<file path="src/rtl/bram_tree_pkg.sv">
// Shared types for the bram_tree access arbiter: tree operation codes,
// arbiter FSM states and the default post-strobe idle gap.
package bram_tree_pkg;

  typedef enum logic [1:0] {
    OP_ENQ  = 2'd0,
    OP_DEQ  = 2'd1,
    OP_REPL = 2'd2,
    OP_RSVD = 2'd3
  } op_t;

  typedef enum logic [1:0] {
    ST_IDLE  = 2'd0,
    ST_ISSUE = 2'd1,
    ST_WAIT  = 2'd2,
    ST_RESP  = 2'd3
  } state_t;

  localparam int OP_GAP_DEFAULT = 24;

  // An op may only reach the tree if the tree can honour it right now.
  function automatic logic op_legal(op_t op, logic full, logic empty);
    logic ok;
    case (op)
      OP_ENQ:  ok = !full;
      OP_DEQ:  ok = !empty;
      OP_REPL: ok = !empty;
      default: ok = 1'b0;
    endcase
    return ok;
  endfunction

endpackage

</file>
<file path="src/rtl/rr_arbiter.sv">
// Round-robin selector: searches upward from the requester after last,
// wrapping, and returns a one-hot grant (all zero when nobody requests).
module rr_arbiter #(
  parameter int N  = 4,
  parameter int LW = (N > 1) ? $clog2(N) : 1
) (
  input  logic [N-1:0]  req,
  input  logic [LW-1:0] last,
  output logic [N-1:0]  grant
);

  logic [LW-1:0] idx;
  logic          found;

  always_comb begin
    grant = '0;
    found = 1'b0;
    idx   = '0;
    for (int k = 1; k <= N; k++) begin
      idx = LW'((int'(last) + k) % N);
      if (!found && req[idx]) begin
        grant[idx] = 1'b1;
        found      = 1'b1;
      end
    end
  end

endmodule

</file>
<file path="src/rtl/bram_tree_arbiter.sv">
// Shares one bram_tree among NUM_REQ requesters: accept one request, issue a
// single tree strobe, hold off OP_GAP cycles, then return a one-cycle response.
// Handshake: o_req_ready[g] is a one-cycle accept strobe raised only in IDLE;
// a requester keeps i_req_valid and its op/data stable until it sees it.
// o_rsp_valid is a one-cycle strobe with no backpressure.
module bram_tree_arbiter
  import bram_tree_pkg::*;
#(
  parameter int NUM_REQ    = 4,
  parameter int DATA_WIDTH = 16,
  parameter int OP_GAP     = OP_GAP_DEFAULT
) (
  input  logic                          CLK,
  input  logic                          RSTn,
  input  logic [NUM_REQ-1:0]            i_req_valid,
  input  logic [2*NUM_REQ-1:0]          i_req_op,
  input  logic [NUM_REQ*DATA_WIDTH-1:0] i_req_data,
  output logic [NUM_REQ-1:0]            o_req_ready,
  output logic [NUM_REQ-1:0]            o_rsp_valid,
  output logic                          o_rsp_ok,
  output logic [DATA_WIDTH-1:0]         o_rsp_data,
  output logic                          o_q_wrt,
  output logic                          o_q_read,
  output logic [DATA_WIDTH-1:0]         o_q_data,
  input  logic                          i_q_full,
  input  logic                          i_q_empty,
  input  logic [DATA_WIDTH-1:0]         i_q_data,
  output logic                          o_busy,
  output logic [1:0]                    o_dbg_state
);

  localparam int LW = (NUM_REQ > 1) ? $clog2(NUM_REQ) : 1;
  localparam int CW = $clog2(OP_GAP + 1);
  localparam logic [CW-1:0] CNT_LAST = CW'(OP_GAP - 1);

  state_t                 state_q, state_d;
  logic [CW-1:0]          cnt_q, cnt_d;
  logic [LW-1:0]          last_q, last_d;
  logic [NUM_REQ-1:0]     grant_q, grant_d;
  op_t                    op_q, op_d;
  logic [DATA_WIDTH-1:0]  data_q, data_d;
  logic                   ok_q, ok_d;
  logic [DATA_WIDTH-1:0]  rsp_data_q, rsp_data_d;

  logic [NUM_REQ-1:0]     grant;
  logic [LW-1:0]          grant_idx;
  op_t                    sel_op;
  logic [DATA_WIDTH-1:0]  sel_data;
  logic                   legal;
  logic                   issue_go;

  rr_arbiter #(.N(NUM_REQ), .LW(LW)) u_rr (
    .req   (i_req_valid),
    .last  (last_q),
    .grant (grant)
  );

  always_comb begin
    grant_idx = '0;
    sel_op    = OP_ENQ;
    sel_data  = '0;
    for (int i = 0; i < NUM_REQ; i++) begin
      if (grant[i]) begin
        grant_idx = LW'(i);
        sel_op    = op_t'(i_req_op[2*i +: 2]);
        sel_data  = i_req_data[i*DATA_WIDTH +: DATA_WIDTH];
      end
    end
  end

  assign legal    = op_legal(op_q, i_q_full, i_q_empty);
  assign issue_go = (state_q == ST_ISSUE) && legal;

  always_comb begin
    state_d    = state_q;
    cnt_d      = cnt_q;
    last_d     = last_q;
    grant_d    = grant_q;
    op_d       = op_q;
    data_d     = data_q;
    ok_d       = ok_q;
    rsp_data_d = rsp_data_q;
    case (state_q)
      ST_IDLE: begin
        if (|i_req_valid) begin
          grant_d = grant;
          last_d  = grant_idx;
          op_d    = sel_op;
          data_d  = sel_data;
          state_d = ST_ISSUE;
        end
      end
      ST_ISSUE: begin
        ok_d       = legal;
        rsp_data_d = (legal && op_q != OP_ENQ) ? i_q_data : '0;
        cnt_d      = '0;
        state_d    = legal ? ST_WAIT : ST_RESP;
      end
      ST_WAIT: begin
        // Saturate rather than wrap; exit after exactly OP_GAP cycles here.
        if (cnt_q >= CNT_LAST) begin
          state_d = ST_RESP;
        end else begin
          cnt_d = cnt_q + 1'b1;
        end
      end
      default: begin
        state_d = ST_IDLE;
      end
    endcase
  end

  always_ff @(posedge CLK) begin
    if (!RSTn) begin
      state_q    <= ST_IDLE;
      cnt_q      <= '0;
      last_q     <= LW'(NUM_REQ - 1);
      grant_q    <= '0;
      op_q       <= OP_ENQ;
      data_q     <= '0;
      ok_q       <= 1'b0;
      rsp_data_q <= '0;
    end else begin
      state_q    <= state_d;
      cnt_q      <= cnt_d;
      last_q     <= last_d;
      grant_q    <= grant_d;
      op_q       <= op_d;
      data_q     <= data_d;
      ok_q       <= ok_d;
      rsp_data_q <= rsp_data_d;
    end
  end

  assign o_req_ready = (RSTn && state_q == ST_IDLE) ? grant : '0;
  assign o_q_wrt     = issue_go && (op_q == OP_ENQ || op_q == OP_REPL);
  assign o_q_read    = issue_go && (op_q == OP_DEQ || op_q == OP_REPL);
  assign o_q_data    = (state_q == ST_ISSUE) ? data_q : '0;
  assign o_rsp_valid = (state_q == ST_RESP) ? grant_q : '0;
  assign o_rsp_ok    = (state_q == ST_RESP) && ok_q;
  assign o_rsp_data  = (state_q == ST_RESP) ? rsp_data_q : '0;
  assign o_busy      = (state_q != ST_IDLE);
  assign o_dbg_state = state_q;

endmodule

</file>
<file path="config.mk">
export PLATFORM = asap7
export DESIGN_NAME = bram_tree_arbiter
export DESIGN_NICKNAME = d
export VERILOG_FILES = /design/src/rtl/bram_tree_pkg.sv /design/src/rtl/rr_arbiter.sv /design/src/rtl/bram_tree_arbiter.sv
export SDC_FILE = /design/constraint.sdc
export NUM_CORES = 1
export LEC_CHECK = 0
export ABC_AREA = 1
export BUFFER_PORTS_ARGS = -buffer_cell BUFx2_ASAP7_75t_R
export CORE_MARGIN = 1
export CORE_UTILIZATION = 51
export CORNER = TC
export CTS_CLUSTER_SIZE = 12
export DETAILED_ROUTE_END_ITERATION = 6
export PLACE_DENSITY_LB_ADDON = 0.1
export SYNTH_ARGS = -nofsm -noshare
export SYNTH_HDL_FRONTEND = slang
export SYNTH_SLANG_ARGS = --single-unit
</file>
<file path="constraint.sdc">
# times in ps, capacitances in fF
create_clock -name CLK -period 340 [get_ports CLK]
set_input_delay 34 -clock CLK [delete_from_list [all_inputs] [get_ports CLK]]
set_output_delay 34 -clock CLK [all_outputs]
set_load 2 [all_outputs]
</file>
==> summary.txt, run 1 <==
Floorplan
  – Initial Utilization: between 50% and 60%
  – Cell Rows: 37
  – Core area: 102 µm²
  – I/O Pins: 142
  – Die Y: around 12 µm
  – Die X-Extent: around 12 µm
  – Area of the die: approximately 150 µm²

Synthesis
  – Synth top area share: a little over a quarter
  – Share of flip-flops with an asynchronous set or reset: 0%
  – Synth warn: 1
  – Mapped Area: between 50 and 60 µm²
  – Post-synthesis sequential area ratio: about a quarter
  – Syn Nets: roughly 550
  – Mean Syn Cell Area: around 0.12 µm²
  – Ranking of synthesized cells by area: DFFHQNx1 26%, AOI21x1 22%, NOR2x1 9.1%
  – Cells after synthesis: 450
  – Register bit count reported by yosys: between 40 and 50
  – Area leader, netlist: DFFHQNx1
  – Main flop type after synthesis: DFFHQNx1
  – Distinct cells, synth: 30

STA
  – Setup Viol. Count Final: 17
  – Final Hold Vio Count: 0
  – Tcrit/Tclk final: 112%
  – RSZ-0062 raised after global routing: yes
  – Worst slew margin: between 30% and 40%
  – Post-route setup slack: -40.8 ps
  – TNS Setup: -202 ps
  – Layout Skew: 7.02 ps
  – Slew @ Worst Pin: 195 ps
  – Period minus WS final: around 380 ps
  – Peak Freq: between 2000 and 3000 MHz
  – Max-slew violations: 0

Job
  – Max cap viols: 0

Clock tree
  – Clock slew at reported path FFs: approximately 46 ps
  – Clock latency on the worst-skew pair: slightly below 60 ps
  – CTS tree: built
  – Clk buf depth: 2
  – CTS Buf Count: 5
  – Clock Sinks: 48
  – H-tree levels: 2
  – Root Driver: BUFx2

Worst setup path
  – Worst setup path category: register to primary output
  – FF-to-FF Start: last_q[0]$_SDFFE_PN1P_
  – Crit Reg-Reg Endpoint: data_q[11]$_SDFFE_PN0P_
  – Crit path max fanout: 5
  – Register-to-register setup slack: -7 ps
  – Crit path DAT: between 300 and 400 ps
  – Worst path required time: 306 ps
  – R2R cell count: 12
  – Startpoint types: register
  – Critical path endpoint category: primary output

Pwr
  – Sequential power share: approximately 27%
  – P_sw: ~510 µW
  – P_leak: 0.0575 µW
  – Switching Fraction: 47.5%
  – Int Pwr: roughly 570 µW
  – Clock power frac: approximately 7.4%
  – Logic pwr share: between 60% and 70%
  – Power density over the cells: 15700 nW/µm²
  – Worst VDD drop: between 7000 and 8000 µV
  – Power Total: about 1100 µW

Route
  – Routed Wire Length: between 1000 and 1500 µm
  – WL/cell: between 1.5 and 2 µm
  – Router iterations before antenna repair: 2
  – Initial DRC count: 61
  – ANT nets after route: 0
  – DRC viols: 0
  – Drt via density: about 6.3
  – Total number of vias: 4426

Cells and area
  – Register Area: between 10 and 15 µm²
  – Fin nets: between 700 and 800
  – Fin cells: 708
  – Area growth syn-to-layout: 28.8%
  – Filler cells: just under 600
  – Multi-input gate area: 32.8 µm²
  – Fin area: 69.2 µm²
  – Diode count: 0
  – Layout cell share with drive strength beyond 1: roughly two fifths
  – Fin util: between 60 and 70%

Worst hold path
  – Min-delay worst type: input port to register
  – HP Start: i_q_data[6]
  – Min-Delay Path Depth: 3
  – Worst hold path endpoint: rsp_data_q[6]$_SDFFE_PN0P_

Global route
  – Grt M2 use: a little under a quarter
  – Grt ovf: 0
  – First-pass GRT wire length: a little under 2000 µm
  – Vias in the first global route: 4260
  – M4 usage: about 3.6%
  – Global Route Usage Sum: between 9 and 10%
  – Largest net degree at the start of global routing: 39
  – Gr busiest metal: M2
  – GR Util M3: ~19%

Place
  – PortBufs: around 140
  – Post-placement cell count: 658
  – GPL Wtd Cong: roughly 0.54
  – Detailed placer's ending HPWL: ~960 µm
  – Area post-placement: approximately 65 µm²

Run status
  – Outcome: complete, but fails checks
  – Failing checks: negative setup slack
## layout by cell type (no fill, tap or decap), drive strengths merged
cell type | synthesis | layout
AOI211 | 1 | 1
OA211 | 5 | 5
AND3 | 11 | 11
AND2 | 7 | 7
OR4 | 1 | 1
XNOR2 | 1 | 1
INV | 91 | 92
AO32 | 16 | 16
AND4 | 1 | 1
NAND3 | 5 | 5
NAND2 | 21 | 21
OAI21 | 7 | 7
NOR2 | 63 | 63
DFFHQN | 48 | 48
AO21 | 23 | 23
AOI21 | 99 | 99
OA21 | 3 | 3
OAI22 | 1 | 1
OR3 | 1 | 1
BUF | 25 | 208
XOR2 | 2 | 2
NOR3 | 18 | 18
## synth_stat cells (3+ instances only)
library cell and count:
AND2x2 3, BUFx2 14, OAI21x1 7, NOR3x1 18
NAND2x1 13, NOR2x1 56, NAND3x2 5, AO21x1 23
OA21x2 3, INVx1 90, NOR2x2 7, BUFx12f 4
AND3x1 11, NAND2x2 8, OA211x2 5, AO32x1 16
AOI21x1 99, DFFHQNx1 48, BUFx6f 5
## state kept, by name (all words and copies together) (netlist names)
register     flops
rsp_data_q      16
data_q          16
grant_q          4
op_q             2
o_dbg_state      2
last_q           2
cnt_q            5
ok_q             1
## critical path, cell delays in order, from the launching register on
cell,delay (ps)
DFFHQNx1,65
BUFx6f,27
XOR2x2,36
OAI21x1,14
NAND2x2,24
NAND2x2,19
OAI21x1,23
NOR2x2,17
NAND2x2,14
AND3x1,26
BUFx3,20
## power groups by stage
stage	Combinational, µW	Sequential [µW]	Clock, µW
4_1_cts	717	293	81.9
6_report	711	292	80.5
3_3_place_gp	677	301	0
3_5_place_dp	681	302	0
2_1_floorplan	598	298	0
5_1_grt	744	295	86.5
## cells by family (layout without fill, tap and decap cells)
family                 count (synthesis)  in the layout  synth area share, %
XOR/XNOR                               3              3                0.896
AO/OA/AOI/OAI                        155            155                 32.5
flip-flops                            48             48                 26.1
buffers and inverters                116            300                 13.1
AND/OR/NAND/NOR                      128            128                 27.5
## how the worst max path moves through the flow
stage / slack [ps] / to / start / depth (start not counted)
after global placement: 13 / o_req_ready[3] / last_q[0]$_SDFFE_PN1P_ / 12
after CTS: -40 / o_req_ready[0] / last_q[0]$_SDFFE_PN1P_ / 10
after floorplan: 21 / o_req_ready[0] / last_q[0]$_SDFFE_PN1P_ / 11
final: -41 / o_req_ready[1] / last_q[0]$_SDFFE_PN1P_ / 10
after global routing: -53 / o_req_ready[1] / last_q[0]$_SDFFE_PN1P_ / 12
after detailed placement: 8 / data_q[15]$_SDFFE_PN0P_ / last_q[0]$_SDFFE_PN1P_ / 13
## per-stage QoR
| step | worst slack (ps) | hold slack, ps |
|---|---|---|
| after global routing | -53.5 | 1.80 |
| after floorplan | 21.4 | 40.6 |
| after detailed placement | 7.99 | 53.5 |
| after global placement | 12.8 | 53.1 |
| final | -40.8 | 6.52 |
| after CTS | -40.5 | 4.40 |
## layer usage
layer  share of wire, %  wire, µm
M7                    0         0
M6                    0         0
M5                  4.9        59
M4                   11       139
M3                   46       555
M2                   38       459
## layout make-up
cell class | instances | share of cell area, %
clock buffers | 7 | 0.864
clock inverters | 1 | 0.105
inverters | 91 | 5.88
multi-input cells | 286 | 47.5
flip-flops and latches | 48 | 20.2
well taps | 74 | 3.12
repair buffers | 201 | 22.3
## timing repair
action	in CTS	in global routing
hold endpoints to repair	34	0
endpoints found under the setup margin	22	42
gates cloned	1	0
resized for setup	6	4
hold buffers	34	0
setup buffers	7	4
pin swaps	17	15
No activity file was read; power rests on OpenSTA's default activity.
==> run 2: changes to the inputs <==
--- a/config.mk
+++ b/config.mk
@@ -10,9 +10,11 @@
 export CORE_MARGIN = 1
 export CORE_UTILIZATION = 51
 export CORNER = TC
+export CTS_BUF_LIST = BUFx8_ASAP7_75t_R BUFx16f_ASAP7_75t_R
 export CTS_CLUSTER_SIZE = 12
 export DETAILED_ROUTE_END_ITERATION = 6
 export PLACE_DENSITY_LB_ADDON = 0.1
+export REMOVE_ABC_BUFFERS = 1
 export SYNTH_ARGS = -nofsm -noshare
 export SYNTH_HDL_FRONTEND = slang
 export SYNTH_SLANG_ARGS = --single-unit
==> run 2 against run 1 <==
Net effect: the flow still finishes with violations (negative setup slack); sequential power up 1%; clock skew down 4.2 ps; global-route usage up 0.16 points; final cell count down 4.2%; critical path depth down 1; hold slack worse by 3.4 ps; power up 8.5%; largest cell class unchanged.
==> summary.txt, run 2 (synthesized netlist as in run 1, its figures left out) <==
Cells and area
  – Diode count: 0
  – Most common cell after layout, fill and taps aside: BUFx2
  – Area growth syn-to-layout: 27.0%
  – Fin nets: 699
  – Most frequent cells in the layout: 137 x BUFx2, 99 x AOI21x1, 88 x INVx1
  – Largest registers: data_q (16), rsp_data_q (16), cnt_q (5)
  – Fin util: approximately 67%
  – Layout cell share with drive strength beyond 1: between 30% and 40%

Worst setup path
  – Worst path required time: a little over 300 ps
  – FF-to-FF Start: last_q[1]$_SDFFE_PN1P_
  – Crit path DAT: approximately 330 ps
  – Slowest cell on the critical path: DFFHQNx2
  – Startpoint types: register
  – Largest incremental delay on the critical path: ~75 ps
  – Most common cell on crit path: NAND2x2
  – Crit path max fanout: 6
  – Buf/Inv on CP: 1
  – Critical path endpoint category: primary output
  – Worst setup path category: register to primary output
  – Worst Setup SP: last_q[1]$_SDFFE_PN1P_
  – Crit path cell chain: XOR2x2 -> OAI21x1 -> NAND2x2 -> NAND3x2 -> NOR2x1 -> NOR2x2 -> NAND2x2 -> AND3x1 -> BUFx3
  – CP top delay family: simple AND/OR/NAND/NOR gates

Global route
  – Largest net degree at the start of global routing: 39
  – Global Route Usage Sum: under 10%
  – First-pass GRT wire length: 1950 µm
  – Vias in the first global route: around 4400
  – Grt ovf: 0

Clock tree
  – Clock Sinks: between 40 and 50
  – Hold_buf cts: 0
  – CTS tree: built
  – Root Driver: BUFx8
  – H-tree levels: 2
  – Clk buf depth: 2
  – Clock latency on the worst-skew pair: just under 50 ps
  – CTS Buf Count: 5
  – Clock slew at reported path FFs: between 15 and 20 ps

Route
  – Routed length on M3: 581 µm
  – Wl on M2: about 420 µm
  – Router iterations before antenna repair: 4
  – Wire length on M4: approximately 120 µm
  – Routed Wire Length: 1200 µm
  – Drt via density: between 6 and 7
  – WL/cell: roughly 1.8 µm
  – DRC viols: 0
  – Initial DRC count: 60
  – Total number of vias: around 4300
  – ANT nets after route: 0

Pwr
  – Worst VDD drop: around 6400 µV
  – Power Total: 1180 µW
  – P_leak: ~0.058 µW
  – Power density over the cells: around 17000 nW/µm²

Run status
  – Outcome: complete, but fails checks
  – Failing checks: negative setup slack

STA
  – RSZ-0062 raised after global routing: yes
  – Final Hold Vio Count: 0
  – Hold_ws: approximately 3.1 ps
  – Layout Skew: 2.87 ps
  – Tcrit/Tclk final: 107%
  – Period minus WS final: 363 ps
  – Setup Viol. Count Final: 4
  – Max-slew violations: 0
  – Worst slew margin: a little under three quarters
  – Peak Freq: around 2800 MHz
  – Slew @ Worst Pin: roughly 91 ps
  – TNS Setup: -87.9 ps
  – Post-route setup slack: -23.2 ps

Place
  – Detailed placer's ending HPWL: ~970 µm
  – Pre-CTS setup slack: ~9 ps
  – GPL Wtd Cong: approximately 0.54
  – PortBufs: between 100 and 150

Floorplan
  – Die Y: approximately 12 µm
  – Cell Rows: 37
  – I/O Pins: roughly 140
  – Die X-Extent: 12.3 µm
  – Area of the die: 150 µm²
  – Initial Utilization: a little over half
  – Core area: roughly 100 µm²

Worst hold path
  – HP Start: i_q_data[2]
  – Min-delay worst type: input port to register

Job
  – Max cap viols: 0
==> run 2: changes by cell type in the layout (fill, tap and decap cells not counted) <==
cell	before	now
BUFx2	177	137
BUFx6f	5	11
BUFx8	0	6
BUFx4f	4	0
NAND2x1	10	13
NAND2x2	11	8
BUFx16f	0	2
BUFx3	22	23
DFFHQNx1	48	47
DFFHQNx2	0	1
INVx1	89	88
INVx2	1	2
INVx3	1	0
==> run 2: layout make-up <==
type,count,area [µm²]
Multi-Input combinational cell,286,32.7
Timing Repair Buffer,171,13.6
Sequential cell,48,14.0
Inverter,91,4.08
Clock buffer,8,1.69
Fill cell,608,33.7
Tap cell,74,2.16
==> run 2: worst register-to-register path, stage delays in order (launching register included) <==
cell and delay, ps:
DFFHQNx2 75, XOR2x2 44, OAI21x1 15, NAND2x2 25
NAND3x2 20, NOR2x1 17, NOR2x1 20, NAND2x2 18
BUFx3 20, BUFx3 20, BUFx6f 23, AOI21x1 13
AOI21x1 16
==> run 2: what timing repair did <==
item | CTS | global route
pin swaps | 17 | 18
gates resized for setup | 6 | 2
endpoints found under the hold margin | 0 | 0
setup buffers | 8 | 3
endpoints found under the setup margin | 4 | 10
==> run 2: report_power, final <==
| part | internal, µW | total, µW | switching [µW] |
|---|---|---|---|
| Combinational | 301 | 723 | 421 |
| Sequential | 258 | 296 | 38.1 |
| Clock | 99.8 | 158 | 58.3 |
==> run 2: final timing paths <==
kind	end	slack, ps	depth (start not counted)
worst max register to register	data_q[15]$_SDFFE_PN0P_	4	12
worst max-delay path	o_req_ready[3]	-23	9
worst min-delay path	rsp_data_q[2]$_SDFFE_PN0P_	3	2
worst min register to register	cnt_q[4]$_SDFFE_PN0P_	53	1
==> run 2: metal layers <==
| metal | GRT usage [%] | part of all wire (%) |
|---|---|---|
| M4 | 2.89 | 9.7 |
| M3 | 20.9 | 48 |
| M5 | 3.92 | 6.6 |
| M2 | 20.5 | 35 |
| M6 | 0 | 0 |
| M7 | 0 | 0 |
==> run 2: per-stage QoR <==
step | instances | instance area (µm²)
2_1_floorplan | 425 | 50.7
3_3_place_gp | 659 | 65.4
3_5_place_dp | 659 | 65.4
4_1_cts | 675 | 67.9
5_1_grt | 678 | 68.2
6_report | 678 | 68.2
==> run 3: changes to the inputs <==
==> constraint.sdc (replaced) <==
# times in ps, capacitances in fF
create_clock -name CLK -period 448 [get_ports CLK]
set_input_delay 44.8 -clock CLK [delete_from_list [all_inputs] [get_ports CLK]]
set_output_delay 44.8 -clock CLK [all_outputs]
set_load 2 [all_outputs]
==> run 3 against run 2 <==
Net effect: the run now ends clean; largest cell class unchanged; wire length is 2.7% lower; cell area shrank 3.7%; flip-flop and latch count did not move; highest routed layer unchanged.
==> summary.txt, run 3 (synthesized netlist as in run 1, its figures left out) <==
Route
  – Routed Wire Length: ~1200 µm
  – Initial DRC count: 51
  – Drt via density: 6.40
  – Wire length on M4: 128 µm
  – DRC viols: 0
  – WL/cell: between 1.5 and 2 µm
  – Total number of vias: around 4200
  – ANT nets after route: 0
  – Router iterations before antenna repair: 3
  – Routed length on M3: ~560 µm
  – Wl on M2: around 400 µm

Worst setup path
  – Worst path required time: a little over 400 ps
  – Startpoint types: register
  – Slowest cell on the critical path: DFFHQNx1
  – Critical path endpoint category: primary output
  – Largest incremental delay on the critical path: between 80 and 90 ps
  – Worst setup path category: register to primary output
  – Buf/Inv on CP: 3
  – Crit path DAT: 385 ps
  – Crit path max fanout: 9
  – CP top delay family: simple AND/OR/NAND/NOR gates
  – Crit path cell chain: INVx1 -> AOI21x1 -> NOR2x2 -> INVx1 -> NAND2x2 -> AOI21x1 -> NOR2x2 -> NAND2x1 -> AND3x1 -> BUFx2

Pwr
  – P_sw: 382 µW
  – Power density over the cells: roughly 13000 nW/µm²
  – Logic pwr share: slightly below 60%
  – Sequential power share: ~27%
  – Worst VDD drop: 4330 µV
  – P_leak: ~0.054 µW
  – Int Pwr: between 400 and 500 µW
  – Switching Fraction: between 40 and 50%
  – Clock power frac: approximately 14%

Place
  – Detailed placer's ending HPWL: between 900 and 1000 µm
  – GPL Wtd Cong: between 0.5 and 0.6
  – PortBufs: about 140

Run status
  – Outcome: finished clean

Global route
  – First-pass GRT wire length: 1870 µm
  – Grt M2 use: between 20% and 30%
  – M4 usage: 3.02%
  – Global Route Usage Sum: under 10%
  – Vias in the first global route: ~4100
  – GR Util M3: about a fifth
  – Grt ovf: 0
  – Largest net degree at the start of global routing: 39
  – Gr busiest metal: M2

Floorplan
  – Core area: approximately 100 µm²
  – Area of the die: between 150 and 200 µm²
  – Cell Rows: 37
  – Die X-Extent: about 12 µm
  – Initial Utilization: 52.7%
  – Die Y: between 10 and 15 µm
  – I/O Pins: about 140

Clock tree
  – Clk buf depth: 2
  – CTS Buf Count: 5
  – Clock slew at reported path FFs: approximately 19 ps
  – Root Driver: BUFx8
  – CTS tree: built
  – Clock Sinks: 48
  – Post-CTS Setup Bufs: 3
  – Hold_buf cts: 0
  – Clock latency on the worst-skew pair: about 50 ps
  – Cts repair resizes: 0
  – H-tree levels: 2

Cells and area
  – Layout cell share with drive strength beyond 1: between 30% and 40%
  – Largest registers: data_q (16), rsp_data_q (16), cnt_q (5)
  – Diode count: 0
  – Fin util: 64.5%
  – Fin nets: 679
  – Area growth syn-to-layout: 22.4%
  – Most common cell after layout, fill and taps aside: BUFx2
  – Most frequent cells in the layout: 141 x BUFx2, 99 x AOI21x1, 89 x INVx1

STA
  – Tcrit/Tclk final: a little over nine tenths
  – Peak Freq: ~2300 MHz
  – Layout Skew: ~3.3 ps
  – Slew @ Worst Pin: 248 ps
  – Period minus WS final: between 400 and 500 ps
  – RSZ-0062 raised after global routing: no
  – TNS Setup: 0 ps
  – Max-slew violations: 0
  – Worst slew margin: roughly 22%
  – Setup Viol. Count Final: 0
  – Final Hold Vio Count: 0

Worst hold path
  – Min-delay worst type: input port to register

Job
  – Max cap viols: 0
==> run 3: cell types whose count changed in the layout (fill, tap and decap cells not counted), sizes merged <==
| cell | change |
|---|---|
| BUF | -21 |
| INV | +1 |
==> run 3: layer usage <==
layer | vias up | part of all wire [%]
M6 | 0 | 0
M7 | - | 0
M5 | 0 | 6.9
M2 | 2153 | 34
M1 | 1727 | -
M4 | 83 | 11
M3 | 245 | 48
==> run 3: stage by stage <==
stage          total power (µW)  hold WS, ps  instance area, µm²  setup slack [ps]  instances
2_1_floorplan               642         47.4                50.7              10.2        425
3_3_place_gp                721         52.5                63.8              53.6        647
3_5_place_dp                726         52.9                63.8              49.6        647
4_1_cts                     845         12.2                65.7              16.6        658
5_1_grt                     874         10.4                65.7              2.47        658
6_report                    840         13.1                65.7              18.0        658
==> run 3: power by group through the flow <==
stage	Sequential, µW	Clock, µW	Combinational (µW)
floorplan	236	0	407
global placement	231	0	490
detailed placement	231	0	495
CTS	226	118	502
global route	228	121	525
finish	225	116	499
==> run 3: worst register-to-register path, stage by stage, from the launching register on <==
cell	delay, ps
DFFHQNx1	51
BUFx3	43
INVx6	22
NAND2x1	19
AND4x1	39
NOR2x2	30
NAND3x2	59
NAND2x2	20
BUFx3	35
NAND2x1	22
OA21x2	28
NAND2x2	9
==> run 3: layout make-up <==
| cell class | count | area (µm²) |
|---|---|---|
| Fill cell | 594 | 36.2 |
| Multi-Input combinational cell | 286 | 32.7 |
| Sequential cell | 48 | 14.0 |
| Timing Repair Buffer | 151 | 11.2 |
| Inverter | 91 | 4.07 |
| Tap cell | 74 | 2.16 |
| Clock buffer | 7 | 1.52 |
| Clock inverter | 1 | 0.102 |
==> run 3: path summary, 6_finish.rpt <==
check	to	cells after the start	start	slack [ps]
worst min-delay path	rsp_data_q[2]$_SDFFE_PN0P_	2	i_q_data[2]	13
worst max register to register	last_q[1]$_SDFFE_PN1P_	11	last_q[0]$_SDFFE_PN1P_	71
worst max-delay path	o_req_ready[0]	10	last_q[1]$_SDFFE_PN1P_	18
worst min register to register	cnt_q[4]$_SDFFE_PN0P_	1	cnt_q[4]$_SDFFE_PN0P_	53
